**src/rtl/muldiv_hilo_unit.sv**
```systemverilog
// muldiv_hilo_unit: iterative multiply/divide unit with private HI/LO registers.
// MULT/MULTU/DIV/DIVU run one radix-2 step per clock for WIDTH clocks, then a
// final sign-fix clock writes HI/LO and pulses done. MTHI/MTLO write directly
// from IDLE. flush cancels an operation in flight without touching HI/LO.
module muldiv_hilo_unit #(
  parameter int WIDTH = 32
) (
  input  logic             clk,
  input  logic             resetn,
  input  logic             start,
  input  logic [2:0]       op,
  input  logic [WIDTH-1:0] a,
  input  logic [WIDTH-1:0] b,
  input  logic             flush,
  output logic             busy,
  output logic             done,
  output logic [WIDTH-1:0] hi,
  output logic [WIDTH-1:0] lo
);

  localparam int CW = $clog2(WIDTH) + 1;

  typedef enum logic [1:0] {
    IDLE = 2'd0,
    CALC = 2'd1,
    SIGN = 2'd2
  } state_t;

  state_t           state_r;
  logic             busy_r;
  logic             done_r;
  logic [WIDTH-1:0] hi_r;
  logic [WIDTH-1:0] lo_r;

  // Operation context captured at acceptance.
  logic             is_div_r;
  logic             neg_res_r;
  logic             neg_rem_r;
  logic             div_zero_r;
  logic [WIDTH-1:0] opa_r;
  logic [WIDTH-1:0] opb_r;
  logic [WIDTH-1:0] orig_a_r;
  logic [CW-1:0]    count_r;

  // Shared accumulator pair: for multiply {acc_hi,acc_lo} is the shifting
  // product (multiplier starts in acc_lo); for divide acc_hi is the partial
  // remainder and acc_lo shifts the dividend out while quotient bits shift in.
  logic [WIDTH-1:0] acc_hi_r;
  logic [WIDTH-1:0] acc_lo_r;

  logic             signed_op_s;
  logic [WIDTH-1:0] abs_a_s;
  logic [WIDTH-1:0] abs_b_s;
  logic [WIDTH:0]   mul_sum_s;
  logic [WIDTH:0]   div_sh_s;
  logic             div_ge_s;
  logic [WIDTH-1:0] div_sub_s;
  logic [WIDTH-1:0] step_hi_s;
  logic [WIDTH-1:0] step_lo_s;
  logic [2*WIDTH-1:0] prod_s;
  logic [2*WIDTH-1:0] prod_fix_s;
  logic [WIDTH-1:0] quot_fix_s;
  logic [WIDTH-1:0] rem_fix_s;

  assign busy = busy_r;
  assign done = done_r;
  assign hi   = hi_r;
  assign lo   = lo_r;

  // Operand conditioning: signed ops iterate on magnitudes.
  always_comb begin
    signed_op_s = (op == 3'd0) || (op == 3'd2);
    abs_a_s     = a;
    abs_b_s     = b;
    if (signed_op_s && a[WIDTH-1]) begin
      abs_a_s = {WIDTH{1'b0}} - a;
    end else begin
      abs_a_s = a;
    end
    if (signed_op_s && b[WIDTH-1]) begin
      abs_b_s = {WIDTH{1'b0}} - b;
    end else begin
      abs_b_s = b;
    end
  end

  // One radix-2 step: shift-add for multiply, restoring subtract for divide.
  always_comb begin
    mul_sum_s = {1'b0, acc_hi_r} + (acc_lo_r[0] ? {1'b0, opa_r} : {(WIDTH+1){1'b0}});
    div_sh_s  = {acc_hi_r, acc_lo_r[WIDTH-1]};
    div_ge_s  = (div_sh_s >= {1'b0, opb_r});
    div_sub_s = div_sh_s[WIDTH-1:0] - opb_r;
    step_hi_s = acc_hi_r;
    step_lo_s = acc_lo_r;
    if (is_div_r) begin
      if (div_ge_s) begin
        step_hi_s = div_sub_s;
        step_lo_s = {acc_lo_r[WIDTH-2:0], 1'b1};
      end else begin
        step_hi_s = div_sh_s[WIDTH-1:0];
        step_lo_s = {acc_lo_r[WIDTH-2:0], 1'b0};
      end
    end else begin
      step_hi_s = mul_sum_s[WIDTH:1];
      step_lo_s = {mul_sum_s[0], acc_lo_r[WIDTH-1:1]};
    end
  end

  // Final sign correction of the magnitude results.
  always_comb begin
    prod_s     = {acc_hi_r, acc_lo_r};
    prod_fix_s = prod_s;
    quot_fix_s = acc_lo_r;
    rem_fix_s  = acc_hi_r;
    if (neg_res_r) begin
      prod_fix_s = {(2*WIDTH){1'b0}} - prod_s;
      quot_fix_s = {WIDTH{1'b0}} - acc_lo_r;
    end else begin
      prod_fix_s = prod_s;
      quot_fix_s = acc_lo_r;
    end
    if (neg_rem_r) begin
      rem_fix_s = {WIDTH{1'b0}} - acc_hi_r;
    end else begin
      rem_fix_s = acc_hi_r;
    end
  end

  // Control FSM with registered busy/done/HI/LO; reset beats flush beats start.
  always_ff @(posedge clk) begin
    if (!resetn) begin
      state_r    <= IDLE;
      busy_r     <= 1'b0;
      done_r     <= 1'b0;
      hi_r       <= {WIDTH{1'b0}};
      lo_r       <= {WIDTH{1'b0}};
      is_div_r   <= 1'b0;
      neg_res_r  <= 1'b0;
      neg_rem_r  <= 1'b0;
      div_zero_r <= 1'b0;
      opa_r      <= {WIDTH{1'b0}};
      opb_r      <= {WIDTH{1'b0}};
      orig_a_r   <= {WIDTH{1'b0}};
      acc_hi_r   <= {WIDTH{1'b0}};
      acc_lo_r   <= {WIDTH{1'b0}};
      count_r    <= {CW{1'b0}};
    end else begin
      done_r <= 1'b0;
      if (flush) begin
        state_r <= IDLE;
        busy_r  <= 1'b0;
      end else begin
        case (state_r)
          IDLE: begin
            if (start) begin
              case (op)
                3'd0, 3'd1, 3'd2, 3'd3: begin
                  opa_r      <= abs_a_s;
                  opb_r      <= abs_b_s;
                  orig_a_r   <= a;
                  is_div_r   <= op[1];
                  neg_res_r  <= signed_op_s && (a[WIDTH-1] ^ b[WIDTH-1]);
                  neg_rem_r  <= signed_op_s && a[WIDTH-1];
                  div_zero_r <= (b == {WIDTH{1'b0}});
                  acc_hi_r   <= {WIDTH{1'b0}};
                  acc_lo_r   <= op[1] ? abs_a_s : abs_b_s;
                  count_r    <= {CW{1'b0}};
                  state_r    <= CALC;
                  busy_r     <= 1'b1;
                end
                3'd4:    hi_r <= a;
                3'd5:    lo_r <= a;
                default: state_r <= IDLE;
              endcase
            end
          end
          CALC: begin
            acc_hi_r <= step_hi_s;
            acc_lo_r <= step_lo_s;
            count_r  <= count_r + {{(CW-1){1'b0}}, 1'b1};
            if (count_r == CW'(WIDTH - 1)) begin
              state_r <= SIGN;
            end
          end
          SIGN: begin
            if (is_div_r) begin
              if (div_zero_r) begin
                hi_r <= orig_a_r;
                lo_r <= {WIDTH{1'b1}};
              end else begin
                hi_r <= rem_fix_s;
                lo_r <= quot_fix_s;
              end
            end else begin
              hi_r <= prod_fix_s[2*WIDTH-1:WIDTH];
              lo_r <= prod_fix_s[WIDTH-1:0];
            end
            done_r  <= 1'b1;
            busy_r  <= 1'b0;
            state_r <= IDLE;
          end
          default: begin
            state_r <= IDLE;
            busy_r  <= 1'b0;
          end
        endcase
      end
    end
  end

endmodule

```
**config.mk**
```make
export PLATFORM = asap7
export DESIGN_NAME = muldiv_hilo_unit
export DESIGN_NICKNAME = d
export VERILOG_FILES = /design/src/rtl/muldiv_hilo_unit.sv
export SDC_FILE = /design/constraint.sdc
export NUM_CORES = 1
export LEC_CHECK = 0
export BUFFER_PORTS_ARGS = -buffer_cell BUFx2_ASAP7_75t_R
export CAP_MARGIN = 20
export CORE_MARGIN = 2
export CORE_UTILIZATION = 45
export CORNER = WC
export CTS_CLUSTER_DIAMETER = 10
export CTS_CLUSTER_SIZE = 14
export DETAILED_ROUTE_END_ITERATION = 6
export HOLD_SLACK_MARGIN = 15.0
export PLACE_DENSITY = 0.69
export SYNTH_ARGS = -nofsm -noshare
export SYNTH_HDL_FRONTEND = slang
export SYNTH_SLANG_ARGS = --single-unit
```
**constraint.sdc**
```tcl
# times in ps, capacitances in fF
create_clock -name clk -period 2590 [get_ports clk]
set_clock_uncertainty 20 [all_clocks]
set_input_delay 129.5 -clock clk [delete_from_list [all_inputs] [get_ports clk]]
set_output_delay 129.5 -clock clk [all_outputs]
set_load 5 [all_outputs]
```
## Yosys cells after proc, flatten, opt, wreduce, memory -nomap -nowiden

Cells that the tools add are included.
W data, S select, Z words.

- Reductions and logical operators: 18
- Multiplexer cells: 38
- $add $sub $neg: 8
- Order comparisons: 1
- Equality and inequality tests: 14
- Bitwise logic cells: 4

Operator list:

| kind | number |
|---|---|
| $mux W32 | 21 |
| $pmux W32 S2 | 4 |
| $sub A1 B32 Y32 const A | 4 |
| $mux W64 | 1 |
| $sub A1 B64 Y64 const A | 1 |
| $add A32 B32 Y33 | 1 |
| $ge A33 B32 Y1 | 1 |
| $logic_not A32 Y1 | 1 |
| $sub A32 B32 Y32 | 1 |
| $reduce_and A4 Y1 | 4 |
| $mux W6 | 2 |
| $pmux W6 S2 | 1 |
| $pmux W2 S2 | 2 |
| $add A6 B1 Y6 const B | 1 |
| $eq A3 B2 Y1 const B | 2 |
| $eq A3 B3 Y1 const B | 2 |
| $eq A6 B5 Y1 const B | 1 |
| $ne A2 B1 Y1 const B | 3 |
| $ne A2 B2 Y1 const B | 3 |
| $reduce_and A3 Y1 | 2 |
| $mux W1 | 4 |
| $mux W2 | 2 |
| $reduce_bool A2 Y1 | 2 |
| $reduce_or A2 Y1 | 2 |
| other kinds (11) | 15 |

- Output and inout bits: 66
- Bits in registers: 238
- Bits of input ports: 71
- Logic and storage cells: 98

## Depth between registers and ports, before layout

Gate-level depths: netlist (run 1).

- Word-level depth: 8
- Mapped depth: 19

## Worst setup path before layout (run 1)

Ideal clock, no wire load.

- Kind: flip-flop to flip-flop
- Start: reg acc_lo_r[0]
- End: reg acc_hi_r[27]
- Path buffers: 7
- Required time: 2542.4 ps
- Stages on the path, launching flop included: 20
- Path slack: 1604.7 ps
- Library setup time: 27.6 ps
- Arrival time: 937.8 ps
- Clock period less this slack: 985.3 ps
- Cells stage by stage: DFFHQNx1 -> BUFx2 -> BUFx2 -> BUFx2 -> BUFx2 -> BUFx2 -> BUFx2 -> OR3x1 -> FAx1 -> NAND2x1 -> OA22x2 -> OA211x2 -> OAI22x1 -> AND5x1 -> NOR2x1 -> OA21x2 -> XOR2x2 -> NAND2x1 -> AO32x1 -> BUFx2

- Longest elaborated chain between the ends: 4

RTL lines:

| what | RTL line | source |
|---|---|---|
| from (decl) | 49 | `logic [WIDTH-1:0] acc_lo_r;` |
| from (signal assigned) | 145 | `acc_lo_r <= {WIDTH{1'b0}};` |
| from (signal assigned) | 166 | `acc_lo_r <= op[1] ? abs_a_s : abs_b_s;` |
| from (signal assigned) | 179 | `acc_lo_r <= step_lo_s;` |
| $mux W32 | 89 | `mul_sum_s = {1'b0, acc_hi_r} + (acc_lo_r[0] ? {1'b0, opa_r} : {(WIDTH+1){1'b0}});` |
| $add A32 B32 Y33 | 89 |  |
| $mux W32 | 95 | `if (is_div_r) begin` |
| $pmux W32 S2 | 153 | `case (state_r)` |
| to (signal assigned) | 144 | `acc_hi_r <= {WIDTH{1'b0}};` |
| to (signal assigned) | 165 | `acc_hi_r <= {WIDTH{1'b0}};` |
| to (signal assigned) | 178 | `acc_hi_r <= step_hi_s;` |
| to (decl) | 48 | `logic [WIDTH-1:0] acc_hi_r;` |

Every way passes these cells.
A chain may end at the register's enable or synchronous reset.

## Final worst setup path (run 1)

- Start: reg acc_lo_r[0]
- End: reg hi_r[26], in the netlist hi[26]

- Longest elaborated chain between the ends: 4

RTL lines:

| what | RTL line | source |
|---|---|---|
| $sub A1 B64 Y64 | 116 | `prod_fix_s = {(2*WIDTH){1'b0}} - prod_s;` |
| $mux W64 | 115 | `if (neg_res_r) begin` |
| $mux W32 | 186 | `if (is_div_r) begin` |
| $pmux W32 S2 | 153 |  |
| to (signal assigned) | 188 | `hi_r <= orig_a_r;` |
| to (signal assigned) | 191 | `hi_r <= rem_fix_s;` |
| to (signal assigned) | 195 | `hi_r <= prod_fix_s[2*WIDTH-1:WIDTH];` |
| to (decl) | 32 | `logic [WIDTH-1:0] hi_r;` |

Every way passes these cells.

==> impl_metrics.yaml, run 1 <==
floorplanning:
  core-area_um2: 709
  fp.dieH_um: 30.9
  initial_utilization_pct: 45.9
  die_w_um: 30.9
  top_level_ports: 137
  placement_rows: 98
  die-area_um2: 954
worst_setup_path:
  r2r_slack_ps: 1654
  r2r_start: "acc_lo_r[0]"
  reg2reg_depth: 11
  cp.required_ps: 2686
  worstPathArrival_ps: 1032
  crit_type: "reg -> reg"
  crit_path_start: "acc_lo_r[0]"
  cp-endpoint: "hi[26]"
  rr_endpoint: "hi[26]"
  crit_path_end_kind: "flip-flop"
  critical_path.startpoint_type: "flip-flop"
  cp_max_fo: 45
timing:
  finalSetupViolCount: 0
  max_freq_ghz: 1.07
  rsz0062_at_grt: "no"
  min_period_ps: 936
  tightest_slew_ps: 267
  timing.final.crit_share_pct: 36.1
  slew_headroom_pct: 16.4
  tns_ps: 0
  finalMaxSlewViolations: 0
  final-hold-violation-count: 0
status:
  outcome: "finished clean"
synthesis:
  ys_ff_latch: 237
  synth_commonest_cells: "BUFx2, AO21x1, XNOR2x2"
  syn_area_per_cell_um2: 0.117
  synth_nets: 2855
  synth_ff_type: "DFFHQNx1"
  async_flop_share_pct: 0
  synth_cell_types: 41
  synth_most_common_cell: "BUFx2"
  yosysTopAreaCell: "DFFHQNx1"
  ys_warn_count: 1
  synth.cell_area_um2: 325
  synth_cells: 2782
  yosys-top-cells-area: "DFFHQNx1, XNOR2x2, OA211x2, BUFx2, AO21x1"
  synth_top_area_share_pct: 21.3
  yosysSeqAreaShare_pct: 21.3
grt:
  groute.usage.overall_pct: 11.6
  grt_max_degree: 69
  grt_pass1_vias: 22500
  grt_overflow: 0
  grt_pass1_wl_mm: 13.9
finish:
  area.growth.synth_to_final_pct: 1.18
  register_area_um2: 69.2
  n_antenna_cell: 0
  drive_above_1_share_pct: 48.3
  fin_cells: 2910
  nets: 2723
  multiInputGateArea_um2: 223
  fillCellCount: 3572
power:
  fin_total_pwr_uw: 239
  ir_drop_mv: 0.821
  p_leak_uw: 4.80
  powerDensity_nw_per_um2: 727
clock_tree:
  cts_tree: "done"
  htreeDepth: 1
  clk_pin_slew_ps: 19
  clk_latency_ps: 133
  cts_made_buffers: 21
  holdBufCountCts: 0
  root_buffer: "BUFx8"
  cts_buffer_depth: 3
  cts_setup_buffers: 0
  cts.sinks: 237
  cts_resized: 0
drt:
  routed_wl_mm: 9.76
  wl_per_cell_um: 3.35
  dr.pass1.iters: 4
  viasPerCell: 9.11
  num_vias: 26500
  route.detailed.drc: 0
  ant_nets: 0
  drt_iter0_drc: 774
placed_design:
  hpwl_mm: 7.52
  gp_congestion: 0.630
  io_buffer_count: 136
  place_inst: 2873
run:
  cap_viol_max_count: 0
hold_path:
  hp-class: "in -> reg"
[sequential cells by signal, summed over array words and instances (netlist names)]
register and cells:
acc_hi_r 32, state_r 2, orig_a_r 31, hi 32, neg_rem_r 1, opb_r 32, neg_res_r 1, busy 1
lo 32, opa_r 32, div_zero_r 1, is_div_r 1, done 1, count_r 6, acc_lo_r 32
[cell families (layout without fill, tap and decap cells)]
family / count (synthesis) / after routing / synth area share, %
adders and majority gates: 32 / 32 / 1.34
buffers and inverters: 519 / 401 / 10.0
and+or+nand+nor: 783 / 783 / 21.6
DFF: 237 / 237 / 21.3
xor gates and xnor gates: 296 / 296 / 14.6
AOI/OAI and AO/OA: 915 / 915 / 31.1
[critical path: stages (launching register included)]
cell and delay [ps]:
DFFHQNx3 194, AND5x1 126, AND2x2 52, AND4x1 86, AND4x1 133, AND2x2 70
AO21x1 33, XNOR2x2 54, AO21x1 31, OA211x2 49, AO21x1 35, AND2x2 31
[layer usage]
layer	routed length [µm]	up-vias	GRT usage (%)	share of wire, %
M4	1440	229	3.79	15
M1	-	9330	-	-
M2	3430	14700	27.3	35
M3	4610	2289	23.2	47
M5	257	12	1.90	2.6
M7	0	-	0	0
M6	17	0	0	0.17
[report_power, final]
group          internal (µW)  switching [µW]
registers               90.3            5.33
clock network           45.7            34.8
logic                   29.3            29.0
[area by class of cell]
type	instances	share of cell area, %
tap	246	2.18
multi-input combinational	2026	67.9
inverter	183	2.45
clock buffer	35	2.26
sequential	237	21.0
timing repair buffer	181	4.08
clock inverter	2	0.0576
[how the worst min path moves through the flow]
stage | cells after the start | end | startpoint
2_1_floorplan | 1 | count_r[5] | count_r[5]
3_3_place_gp | 1 | count_r[5] | count_r[5]
3_5_place_dp | 1 | count_r[5] | count_r[5]
4_1_cts | 3 | opb_r[27] | b[27]
5_1_grt | 2 | acc_hi_r[6] | resetn
6_report | 3 | opb_r[27] | b[27]
[metrics by stage]
| step | hold WS, ps | setup slack [ps] | cell area [µm²] | utilization, % |
|---|---|---|---|---|
| after detailed placement | 63.1 | 1654 | 321 | 45.3 |
| after global routing | 35.7 | 1641 | 329 | 46.4 |
| after global placement | 62.2 | 1658 | 321 | 45.3 |
| after CTS | 36.0 | 1674 | 329 | 46.4 |
| after floorplan | 60.6 | 1605 | 325 | - |
| final | 39.3 | 1654 | 329 | 46.4 |
[layout by cell type (no fill, tap or decap), types with 34 or more instances in the layout]
| master | instances |
|---|---|
| AO21x1 | 250 |
| XNOR2x2 | 246 |
| DFFHQNx1 | 232 |
| OA211x2 | 225 |
| OA21x2 | 207 |
| AND2x2 | 188 |
| BUFx2 | 185 |
| NAND2x1 | 182 |
| INVx1 | 181 |
| OR3x1 | 89 |
| NOR2x1 | 88 |
| AND3x1 | 83 |
| OR2x2 | 73 |
| AOI21x1 | 56 |
| XOR2x2 | 49 |
| AO32x1 | 39 |
| AND4x1 | 34 |
| OAI21x1 | 34 |
Note: power is estimated with default switching activity, not from simulation.
==> run 2, diff against run 1 <==
ABC_AREA = 1   (was not set)
PLACE_DENSITY = 0.71   (was 0.69)
clock period = 800 ps   (was 2590 ps; I/O delays follow)
==> impl_metrics.yaml, run 2 <==
floorplanning:
  placement_rows: 103
  initial_utilization_pct: 45.6
  core-area_um2: 779
  die-area_um2: 1030
  top_level_ports: 137
  die_w_um: 32.1
  fp.dieH_um: 32.1
grt:
  grt_overflow: 0
  groute.usage.overall_pct: 11.9
  grt_pass1_wl_mm: 15.4
  grt_max_degree: 61
  grt_pass1_vias: 25500
synthesis:
  synth_most_common_cell: "AO21x1"
  syn_area_per_cell_um2: 0.110
  synth_cell_types: 47
  synth_ff_type: "DFFHQNx1"
  ys_warn_count: 1
  synth_top_area_share_pct: 19.4
  async_flop_share_pct: 0
  synth.cell_area_um2: 356
  ys_ff_latch: 237
  synth_cells: 3227
  yosys-top-cells-area: "DFFHQNx1, AO21x1, AOI21x1, OAI21x1, NAND2x1"
  synth_nets: 3300
  yosysSeqAreaShare_pct: 19.4
  synth_commonest_cells: "AO21x1, INVx1, AOI21x1"
  yosysTopAreaCell: "DFFHQNx1"
drt:
  routed_wl_mm: 10.7
  ant_nets: 0
  viasPerCell: 8.05
  wl_per_cell_um: 2.85
  drt_iter0_drc: 636
  route.detailed.drc: 0
  num_vias: 30100
  dr.pass1.iters: 4
placed_design:
  dp_worst_setup_slack_ps: 99.6
  hpwl_mm: 8.30
  io_buffer_count: 136
  gp_congestion: 0.638
power:
  ir_drop_mv: 1.40
  internal-power_uw: 561
  p_leak_uw: 5.31
  switching_share_pct: 33.4
  clkPwrFrac_pct: 32.9
  powerDensity_nw_per_um2: 2210
  fin_total_pwr_uw: 851
  p_switching_uw: 285
  combPwrFrac_pct: 30.7
  seq_power_share_pct: 36.5
worst_setup_path:
  crit_top_cell: "AOI21x1"
  crit_type: "reg -> reg"
  cp_num_buf_inv: 5
  cp_cell_sequence: "BUFx3 > OA21x2 > INVx1 > NAND2x2 > INVx2 > NAND2x1 > INVx2 > NAND2x2 > NOR2x1 > NAND2x1 > AOI21x1 > INVx1 > NAND3x1 > AOI21x1 > OAI21x1 > AOI21x1"
  worstPathArrival_ps: 805
  slowest_delay_ps: 140
  critical_path.startpoint_type: "flip-flop"
  cp_max_fo: 43
  crit_family: "buffers and inverters"
  cp.required_ps: 881
  crit_slowest_cell: "DFFHQNx2"
  crit_path_end_kind: "flip-flop"
timing:
  min_period_ps: 724
  layout_setup_ws_ps: 76.2
  slew_headroom_pct: 15.7
  rsz0062_at_grt: "no"
  tns_ps: 0
  tightest_slew_ps: 270
  timing.final.crit_share_pct: 90.5
  finalSetupViolCount: 0
  finalMaxSlewViolations: 0
  final-hold-violation-count: 0
  max_freq_ghz: 1.38
clock_tree:
  clk_pin_slew_ps: 20
  htreeDepth: 1
  root_buffer: "BUFx8"
  cts_resized: 0
  cts_buffer_depth: 3
  clk_latency_ps: 138
  cts.sinks: 237
  cts_made_buffers: 22
  cts_tree: "done"
hold_path:
  hp-class: "in -> reg"
finish:
  final_common_cell: "AO21x1"
  drive_above_1_share_pct: 31.6
  area.growth.synth_to_final_pct: 8.47
  fin_util_pct: 49.5
  layout_common_cells: "AO21x1, BUFx2, INVx1"
  nets: 3540
  n_antenna_cell: 0
run:
  cap_viol_max_count: 0
status:
  outcome: "finished clean"
run 2: logic make-up (layout without fill, tap and decap cells):
family | after synthesis | in the layout | share of synthesized area, %
AO/OA/AOI/OAI | 1252 | 1252 | 37.4
AND/OR/NAND/NOR | 951 | 951 | 25.4
buffers and inverters | 621 | 875 | 10.2
flip-flops | 237 | 237 | 19.4
XOR/XNOR | 159 | 159 | 7.21
adder cells (fa/ha/maj) | 7 | 7 | 0.299
run 2: path summary, 6_finish.rpt:
check                             startpoint  slack, ps      endpoint  depth (start not counted)
worst min register to register  orig_a_r[24]         57  orig_a_r[24]                          1
worst max register to register   acc_lo_r[0]         76  acc_hi_r[28]                         16
worst min-delay path                    b[3]         22      opb_r[3]                          6
worst max-delay path             acc_lo_r[0]         76  acc_hi_r[28]                         16
run 2: tightest hold or removal path, cell delays in order:
cell     delay [ps]
BUFx2            19
BUFx2            25
BUFx2            29
XOR2x2           39
BUFx2            32
AOI21x1          14
run 2: metrics by stage:
step | hold slack, ps | instances | area [µm²]
6_report | 21.8 | 3739 | 386
5_1_grt | 18.6 | 3739 | 386
2_1_floorplan | 37.1 | 3227 | 356
3_3_place_gp | 56.6 | 3481 | 361
4_1_cts | 15.4 | 3739 | 386
3_5_place_dp | 56.8 | 3481 | 361
run 2: what timing repair did:
| item | 4_1_cts | 5_1_grt |
|---|---|---|
| setup buffers | 0 | 0 |
| hold buffers | 220 | 0 |
| hold endpoints to repair | 197 | 0 |
run 2: per-layer routing:
layer  wire length (µm)  vias to the layer above  global-route usage (%)
M7                    0                        -                       0
M3                 5260                     2304                    24.8
M4                 1370                      237                    3.56
M5                  252                        4                    1.80
M1                    -                    11100                       -
M2                 3770                    16400                    27.4
M6                    9                        0                       0
run 2: area by class of cell:
cell class | instances | area, µm²
fill | 4188 | 394
multi-input combinational | 2369 | 250
sequential | 237 | 69.2
timing repair buffer | 420 | 31.4
inverter | 417 | 19.0
clock buffer | 32 | 7.76
tap | 258 | 7.52
clock inverter | 6 | 0.744
run 2: power groups by stage:
stage          Combinational [µW]  Clock (µW)  Sequential, µW
2_1_floorplan                 210           0             311
3_3_place_gp                  240           0             318
3_5_place_dp                  241           0             318
4_1_cts                       257         277             310
5_1_grt                       269         287             311
6_report                      261         280             310
==> run 3, diff against run 2 <==
CORE_UTILIZATION = 53   (was 45)
PLACE_DENSITY = 0.8   (was 0.71)
==> impl_metrics.yaml, run 3 (synthesized netlist as in run 2, its figures left out) <==
timing:
  rsz0062_at_grt: "no"
  layout_setup_ws_ps: 78.3
  final-hold-violation-count: 0
  timing.final.crit_share_pct: 90.2
  tightest_slew_ps: 280
  fin_hold_ws_ps: 19.1
  finalSetupViolCount: 0
  tns_ps: 0
  slew_headroom_pct: 12.5
  max_freq_ghz: 1.39
  finalMaxSlewViolations: 0
  min_period_ps: 722
finish:
  final_common_cell: "AO21x1"
  layout_common_cells: "AO21x1, BUFx2, INVx1"
  stdcell_area_um2: 385
  area.growth.synth_to_final_pct: 8.12
  fillCellCount: 3478
  nets: 3528
  multiInputGateArea_um2: 250
  n_antenna_cell: 0
  register_area_um2: 69.2
  drive_above_1_share_pct: 31.3
floorplanning:
  placement_rows: 95
  fp.dieH_um: 29.9
  core-area_um2: 662
  initial_utilization_pct: 53.7
  die-area_um2: 894
  top_level_ports: 137
  die_w_um: 29.9
clock_tree:
  cts.sinks: 237
  clk_latency_ps: 139
  htreeDepth: 1
  root_buffer: "BUFx8"
  cts_tree: "done"
  cts_made_buffers: 22
  holdBufCountCts: 214
  cts_buffer_depth: 3
  cts_resized: 0
  cts_setup_buffers: 0
  clk_pin_slew_ps: 20
grt:
  grt_max_degree: 70
  grt_pass1_vias: 26100
  grt_overflow: 0
  grt_pass1_wl_mm: 15.2
  groute.usage.overall_pct: 13.4
worst_setup_path:
  crit_type: "reg -> reg"
  critical_path.startpoint_type: "flip-flop"
  cp_max_fo: 45
  cp.required_ps: 879
  crit_path_end_kind: "flip-flop"
  worstPathArrival_ps: 800
placed_design:
  hpwl_mm: 8.00
  io_buffer_count: 136
  dpl-instance-area_um2: 360
  dp_worst_setup_slack_ps: 106
  gp_congestion: 0.655
power:
  ir_drop_mv: 1.55
  powerDensity_nw_per_um2: 2240
  p_leak_uw: 5.30
drt:
  num_vias: 30300
  dr.pass1.iters: 4
  wl_per_cell_um: 2.81
  viasPerCell: 8.18
  route.detailed.drc: 0
  drt_iter0_drc: 615
  ant_nets: 0
  routed_wl_mm: 10.4
hold_path:
  hp-class: "in -> reg"
status:
  outcome: "finished clean"
run:
  cap_viol_max_count: 0
## run 3: changes by cell type in the layout (fill, tap and decap cells not counted), moves of 3 or more
cell and delta:
BUFx2 -10, BUFx6f -3, INVx3 -5, BUFx10 +3
## run 3: per-stage QoR
step | utilization (%) | cells | total power [µW]
after floorplan | - | 3227 | 521
after global placement | 54.4 | 3455 | 556
after detailed placement | 54.4 | 3455 | 557
after CTS | 58.1 | 3706 | 852
after global routing | 58.1 | 3706 | 876
final | 58.1 | 3706 | 861
## run 3: area by class of cell
class                   instances  share of cell area [%]
well taps                     238                    1.80
inverters                     417                    4.93
clock buffers                  34                    2.16
clock inverters                 3                   0.152
repair buffers                408                    7.89
multi-input cells            2369                    65.1
flip-flops and latches        237                    18.0
## run 3: worst paths after layout
kind	slack [ps]	endpoint	depth (start not counted)	start
setup reg to reg	78	acc_hi_r[28]	16	acc_lo_r[0]
hold reg to reg	58	orig_a_r[24]	1	orig_a_r[24]
setup / recovery	78	acc_hi_r[28]	16	acc_lo_r[0]
hold / removal	19	acc_lo_r[5]	6	op[1]
## run 3: report_power, final
group,leakage [µW],switching (µW),internal (µW)
Combinational,4.49,149,107
Clock,0.183,119,171
Sequential,0.621,15.6,294
## run 3: critical path, cell delays in order (launching register included)
cell and delay (ps):
DFFHQNx2 134, BUFx3 108, OA21x2 65, INVx1 20, NAND2x2 24, INVx2 21, NAND2x1 33, INVx2 21
NAND2x2 21, NOR2x1 30, NAND2x1 31, AOI21x1 26, INVx1 28, NAND3x1 18, AOI21x1 22, OAI21x1 22
AOI21x1 23
## run 3: routing by layer
metal  vias to the layer above  share of wire [%]  GRT usage (%)  wire length [µm]
M7                           -                  0              0                 0
M6                           0              0.038              0                 4
M5                           3                4.3           3.60               450
M4                         312                 15           4.77              1540
M3                        2638                 48           27.5              5040
M2                       16300                 32           29.4              3390
M1                       11100                  -              -                 -
